**src/rtl/imm_ext_pipe.sv**
```systemverilog
// Registered immediate extender sitting between the D and E stages.
// An incoming immediate is widened according to its mode and then held in
// a two-entry skid buffer (main + skid registers). Because in_ready is
// registered, there is no combinational path from out_ready back to in_ready.
module imm_ext_pipe #(
    parameter int IMM_W  = 16,
    parameter int DATA_W = 32,
    parameter int TAG_W  = 32
) (
    input  logic              clk,
    input  logic              rst_n,
    input  logic              flush,
    input  logic              in_valid,
    output logic              in_ready,
    input  logic [IMM_W-1:0]  in_imm,
    input  logic [2:0]        in_mode,
    input  logic [TAG_W-1:0]  in_tag,
    output logic              out_valid,
    input  logic              out_ready,
    output logic [DATA_W-1:0] out_imm,
    output logic [TAG_W-1:0]  out_tag,
    output logic              out_err
);

    localparam int PAD_W = DATA_W - IMM_W;

    typedef enum logic [1:0] {
        S_EMPTY = 2'd0,
        S_ONE   = 2'd1,
        S_TWO   = 2'd2
    } state_t;

    state_t              r_state;
    state_t              w_state_nxt;
    logic                r_in_ready;

    logic [DATA_W-1:0]   r_main_imm;
    logic [TAG_W-1:0]    r_main_tag;
    logic                r_main_err;
    logic [DATA_W-1:0]   r_skid_imm;
    logic [TAG_W-1:0]    r_skid_tag;
    logic                r_skid_err;

    logic [DATA_W-1:0]   w_zero;
    logic [DATA_W-1:0]   w_sign;
    logic [DATA_W-1:0]   w_ext_imm;
    logic                w_ext_err;
    logic                w_acc;
    logic                w_pop;
    logic                w_load_main_new;
    logic                w_load_main_skid;
    logic                w_load_skid_new;

    assign w_zero = {{PAD_W{1'b0}}, in_imm};
    assign w_sign = {{PAD_W{in_imm[IMM_W-1]}}, in_imm};

    // Extend the incoming immediate according to its mode; modes 5-7 are illegal.
    always_comb begin
        // NOTE: every always_comb output gets a default first so no path can infer a latch.
        w_ext_imm = '0;
        w_ext_err = 1'b0;
        unique case (in_mode)
            3'd0:    w_ext_imm = w_zero;
            3'd1:    w_ext_imm = w_sign;
            3'd2:    w_ext_imm = {in_imm, {PAD_W{1'b0}}};
            3'd3:    w_ext_imm = w_sign << 2;
            3'd4:    w_ext_imm = w_zero << 2;
            default: w_ext_err = 1'b1;
        endcase
    end

    assign in_ready  = r_in_ready;
    assign out_valid = (r_state != S_EMPTY);
    assign w_acc     = in_valid & r_in_ready;
    assign w_pop     = out_valid & out_ready;

    // Next-state and register-load selection; flush overrides everything.
    always_comb begin
        w_state_nxt      = r_state;
        w_load_main_new  = 1'b0;
        w_load_main_skid = 1'b0;
        w_load_skid_new  = 1'b0;
        if (flush) begin
            w_state_nxt = S_EMPTY;
        end else begin
            case (r_state)
                S_EMPTY: begin
                    if (w_acc) begin
                        w_state_nxt     = S_ONE;
                        w_load_main_new = 1'b1;
                    end
                end
                S_ONE: begin
                    if (w_acc && w_pop) begin
                        w_load_main_new = 1'b1;
                    end else if (w_acc) begin
                        w_state_nxt     = S_TWO;
                        w_load_skid_new = 1'b1;
                    end else if (w_pop) begin
                        w_state_nxt     = S_EMPTY;
                    end
                end
                S_TWO: begin
                    if (w_pop) begin
                        w_state_nxt      = S_ONE;
                        w_load_main_skid = 1'b1;
                    end
                end
                default: w_state_nxt = S_EMPTY;
            endcase
        end
    end

    // State register and registered in_ready (low only while both slots are full).
    always_ff @(posedge clk or negedge rst_n) begin
        if (!rst_n) begin
            // NOTE: sequential state uses non-blocking assignments so every flop samples pre-edge values.
            r_state    <= S_EMPTY;
            r_in_ready <= 1'b1;
        end else begin
            r_state    <= w_state_nxt;
            r_in_ready <= (w_state_nxt != S_TWO);
        end
    end

    // Main and skid data registers; contents hold whenever no load is selected.
    always_ff @(posedge clk or negedge rst_n) begin
        if (!rst_n) begin
            // NOTE: the skid slot is cleared too, so outputs are all-zero out of reset and never X.
            r_main_imm <= '0;
            r_main_tag <= '0;
            r_main_err <= 1'b0;
            r_skid_imm <= '0;
            r_skid_tag <= '0;
            r_skid_err <= 1'b0;
        end else begin
            if (w_load_main_new) begin
                r_main_imm <= w_ext_imm;
                r_main_tag <= in_tag;
                r_main_err <= w_ext_err;
            end else if (w_load_main_skid) begin
                r_main_imm <= r_skid_imm;
                r_main_tag <= r_skid_tag;
                r_main_err <= r_skid_err;
            end
            if (w_load_skid_new) begin
                r_skid_imm <= w_ext_imm;
                r_skid_tag <= in_tag;
                r_skid_err <= w_ext_err;
            end
        end
    end

    assign out_imm = r_main_imm;
    assign out_tag = r_main_tag;
    assign out_err = r_main_err;

endmodule

```
**config.mk**
```make
export PLATFORM = ihp-sg13g2
export DESIGN_NAME = imm_ext_pipe
export DESIGN_NICKNAME = d
export VERILOG_FILES = /design/src/rtl/imm_ext_pipe.sv
export SDC_FILE = /design/constraint.sdc
export NUM_CORES = 1
export LEC_CHECK = 0
export ABC_AREA = 0
export BUFFER_PORTS_ARGS = -buffer_cell sg13g2_buf_2
export CAP_MARGIN = 20
export CORE_UTILIZATION = 50
export DETAILED_ROUTE_END_ITERATION = 10
export HOLD_SLACK_MARGIN = 0.08
export PLACE_DENSITY = 0.77
export RECOVER_POWER = 100
export SETUP_SLACK_MARGIN = 0.4
export SKIP_CTS_REPAIR_TIMING = 1
export SLEW_MARGIN = 20
export SYNTH_ARGS = -nofsm -noshare
export SYNTH_HDL_FRONTEND = slang
export SYNTH_SLANG_ARGS = --single-unit
```
**constraint.sdc**
```tcl
create_clock -name clk -period 1.1 [get_ports clk]
set_clock_uncertainty 0.05 [all_clocks]
set_input_delay 0.165 -clock clk [delete_from_list [all_inputs] [get_ports clk]]
set_output_delay 0.165 -clock clk [all_outputs]
set_load 0.02 [all_outputs]
```
# Yosys cells after proc, flatten, opt, wreduce, memory -nomap -nowiden
# Index checks and enable logic that the tools add are counted.
dict set report word_totals {
  regBits 133
  input_bits 56
  out_inout_bits 67
  wordCells 48
}
dict set report classes {
  eq_ne 7
  mux 25
  bitwise_logic 2
  reduce_logical 6
}
# op count
set op_table {}
lappend op_table {{$pmux W32 S5} 1}
lappend op_table {{$mux W32} 4}
lappend op_table {{$mux W1} 12}
lappend op_table {{$mux W2} 6}
lappend op_table {{$eq A3 B2 Y1 const B} 2}
lappend op_table {{$pmux W2 S3} 1}
lappend op_table {{$reduce_or A5 Y1} 1}
lappend op_table {{$reduce_bool A2 Y1} 2}
lappend op_table {{$eq A3 B1 Y1 const B} 1}
lappend op_table {{$eq A3 B3 Y1 const B} 1}
lappend op_table {{$logic_not A3 Y1} 1}
lappend op_table {{$and A1 B1 Y1} 2}
lappend op_table {{$eq A2 B1 Y1 const B} 1}
lappend op_table {{$eq A2 B2 Y1 const B} 1}
lappend op_table {{$logic_not A2 Y1} 1}
lappend op_table {{$ne A2 B2 Y1 const B} 1}
lappend op_table {{$pmux W1 S2} 1}
lappend op_table {{$logic_and A1 B1 Y1} 1}

# Logic depth before layout (Yosys ltp)
dict set report logic_depth {
  depth_word 8
  depth_mapped 10
  mapped_depth_nobuf 4
}

# Least setup slack after synthesis
# No wires, ideal clock.
dict set report synth_timing {
  path_type {register -> register}
  from {register r_state[1]}
  to {register r_main_imm[26] (netlist: out_imm[26])}
  setup_ns 0.122
  arrival_time_ns 1.010
  required_time_ns 0.928
  setup_slack_ns -0.082
  stages_incl_launch_ff 10
  path_cell_list {dfrbpq_1 > buf_8 > nor2b_2 > buf_8 > and2_2 > buf_8 > buf_16 > buf_16 > mux2_1 > mux2_1}
}
dict set report synth_between {
  elab_chain_len 7
  elab_cells_between_ends 14
}
# item line
set synth_lines {}
lappend synth_lines {{from (decl)} 33} ;# state_t r_state;
lappend synth_lines {{from (signal assigned)} 121} ;# r_state <= w_state_nxt;
lappend synth_lines {{$reduce_bool A2 Y1} 73} ;# assign out_valid = (r_state != S_EMPTY);
lappend synth_lines {{$and A1 B1 Y1} 75} ;# assign w_pop = out_valid & out_ready;
lappend synth_lines {{$logic_and A1 B1 Y1} 94} ;# if (w_acc && w_pop) begin
lappend synth_lines {{$mux W1} 94}
lappend synth_lines {{$pmux W1 S2} 86} ;# case (r_state)
lappend synth_lines {{$mux W1} 83} ;# if (flush) begin
lappend synth_lines {{$mux W32 / $reduce_bool A2 Y1 (equally long branches)} n/a}
lappend synth_lines {{to (signal assigned)} 138} ;# r_main_imm <= w_ext_imm;
lappend synth_lines {{to (signal assigned)} 142} ;# r_main_imm <= r_skid_imm;
lappend synth_lines {{to (decl)} 37} ;# logic [DATA_W-1:0] r_main_imm;
# Parallel ways exist; a longest one is shown, timed or not.
# A chain may end at the register's enable or synchronous reset.

# Worst setup path after layout
dict set report layout_timing {
  from {register r_state[0]}
  to {register r_main_tag[14] (netlist: out_tag[14])}
}
dict set report layout_between {
  elab_chain_len 7
  elab_cells_between_ends 14
}
# item line
set layout_lines {}
lappend layout_lines {{$reduce_bool A2 Y1} 73}
lappend layout_lines {{$and A1 B1 Y1} 75}
lappend layout_lines {{$logic_and A1 B1 Y1} 94}
lappend layout_lines {{$mux W1} 94}
lappend layout_lines {{$pmux W1 S2} 86}
lappend layout_lines {{$mux W1} 83}
lappend layout_lines {{$mux W32 / $reduce_bool A2 Y1 (equally long branches)} n/a}
lappend layout_lines {{to (signal assigned)} 139} ;# r_main_tag <= in_tag;
lappend layout_lines {{to (signal assigned)} 143} ;# r_main_tag <= r_skid_tag;
lappend layout_lines {{to (decl)} 38} ;# logic [TAG_W-1:0] r_main_tag;
# Parallel ways exist; a longest one is shown, timed or not.

==> results.yml <==
outcome:
  status: "complete, but fails checks"
  violations: "fanout limit, setup timing"
synth:
  ys_ff_latch: 133
  yosys.area.top_type_share: 0.5716
  synth_nets: 591
  synth_warnings: 1
  ys_top_cells_by_area: "dfrbpq_1 57%, mux2_1 18%, a22oi_1 4.8%"
  seq_area_frac_synth: 0.5716
  yosysTopAreaCell: "dfrbpq_1"
  synth_cell_types: 30
  netlist_instances: 535
  postSynthAreaPerCell_um2: 21.31
  synth_area_mm2: 0.01140
placed_design:
  numPortBuffers: 122
  hpwl_um: 17700
  place_inst: 714
  post_dp_cell_area_mm2: 0.01294
  globalplace.congestion: 0.5670
global_route:
  grt.total_usage: 0.09215
  grt_max_degree: 17
  grt_pass1_wl_um: 36510
  antenna_found_initial: 0
  grt_pass1_vias: 5208
  gr-total-overflow: 0
timing:
  tns_ns: -1.141
  rsz0062_at_grt: "true"
  fin_crit_sh: 1.054
  finalSetupViolCount: 67
  finalHoldViolCount: 0
  relSlewSlack: 0.9015
  setup_slack_ns: -0.05943
  max_freq_mhz: 862.5
  drv_fanout: 1
  worst_pin_slew_ns: 0.2470
  fin_hold_ws_ns: 0.08036
  final.min_clock_period_ns: 1.159
  slew_viol_final: 0
floorplanning:
  dieArea_mm2: 0.03459
  core_area_mm2: 0.02222
  start_util: 0.5131
  taps: 0
  std_cell_rows: 39
  die_y_um: 186.0
  die_x_um: 186.0
  pin_count: 123
routing:
  drc: 0
  via_per_inst: 6.379
  vias: 5460
  drt-initial-drc-count: 450
  totalWireLength_um: 28740
  first_pass_iters: 5
  wl_per_cell_um: 33.57
  ant_nets: 0
cells_and_area:
  final_core_util: 0.7557
  drive_above_1_share: 0.3446
  n_antenna_cell: 0
  area_growth_pct: 47.29
  final_cells: 856
  final_area_mm2: 0.01679
  most-common-layout-cells: "117 x buf_8, 113 x mux2_1, 103 x buf_1, 73 x dfrbpq_1, 70 x buf_2"
  final_common_cell: "buf_8"
  fillCellCount: 821
  fin_nets: 909
critical_path:
  crit_type: "reg2reg"
  required_ns: 1.28
  cp_max_fo: 8
  endpoint_kind: "flip-flop"
  startpoint_type: "flip-flop"
  cp.arrival_ns: 1.34
clock_tree:
  clock-root-buffer: "buf_8"
  path_clk_slew_ns: 0.03
  clock-sinks: 133
  cts.path.max_buffers: 3
  cts_buffers: 49
  htreeDepth: 5
  tritoncts: "done"
  insertion_delay_ns: 0.37
power:
  ir_drop_mv: 11.55
  total_leakage_power_uw: 0.5428
  p_per_area_mw_per_mm2: 1035
flow_run:
  drv_cap: 0
hold_path:
  hold_path.class: "in2reg"
## sequential cells by signal, indices dropped and copies added (netlist names)
name / count
out_imm: 32
out_tag: 32
r_skid_imm: 32
r_skid_tag: 32
r_state: 2
in_ready: 1
out_err: 1
r_skid_err: 1
## cell usage after synthesis (all sizes together)
master	count
a21oi	20
nor2b	17
nand2b	3
o21ai	55
a21o	4
inv	51
nor4	1
a221oi	4
nand4	1
mux2	113
nor2	4
nand3b	3
buf	41
and2	3
nand3	2
nand2	23
or4	1
and3	4
a22oi	50
or2	1
dfrbpq	133
nor3	1
## report_power, final
group | internal, uW | switching [uW]
clock network | 4320 | 1850
registers | 7980 | 469
logic | 1660 | 1100
## final timing paths
path | startpoint | to | slack (ns) | depth (start not counted)
worst min register to register | r_skid_imm[2] | r_skid_imm[2] | 0.24 | 2
worst max register to register | r_state[0] | out_tag[14] | -0.06 | 7
min in group asynchronous | rst_n | out_imm[31] | 0.27 | 2
max in group asynchronous | rst_n | out_tag[4] | 0.35 | 3
worst min-delay path | in_imm[13] | r_skid_imm[13] | 0.08 | 3
worst max-delay path | r_state[0] | out_tag[14] | -0.06 | 7
## per-stage QoR
| step | setup WS, ns | power [uW] |
|---|---|---|
| final | -0.05943 | 17380 |
| after global routing | -0.1121 | 17850 |
| after CTS | -0.08079 | 16250 |
| after detailed placement | -0.08566 | 10120 |
| after global placement | -0.08376 | 10020 |
| after floorplan | -0.08208 | 9317 |
## logic make-up (layout without fill, tap and decap cells)
kind of cell           count (synthesis)  in the layout  synth area share
buffers and inverters                 92            413           0.07912
multiplexers                         113            113            0.1799
flip-flops                           133            133            0.5716
AO/OA/AOI/OAI                        133            133            0.1168
AND/OR/NAND/NOR                       64             64           0.05253
## routing by layer
| layer | wire (um) | global-route usage | part of all wire | up-vias |
|---|---|---|---|---|
| Metal1 | - | - | - | 2638 |
| Metal4 | 1772 | 0.005424 | 0.062 | 2 |
| Metal3 | 11230 | 0.1404 | 0.39 | 259 |
| Metal2 | 15730 | 0.2330 | 0.55 | 2561 |
| Metal5 | 0 | 0 | 0 | - |
## critical path: stages (launching register included)
cell	delay [ns]
dfrbpq_2	0.19
buf_1	0.08
nor2b_2	0.03
and2_2	0.10
buf_8	0.09
or2_2	0.21
buf_2	0.15
o21ai_1	0.13
## area by class of cell
cell class	count	area, um2	share of cell area
Sequential cell	133	6624	0.3945
Timing Repair Buffer	308	4351	0.2591
Multi-Input combinational cell	310	3999	0.2382
Clock buffer	49	1504	0.08958
Inverter	51	284.9	0.01697
Clock inverter	5	27.22	0.001621
(Power assumes the default switching activity.)
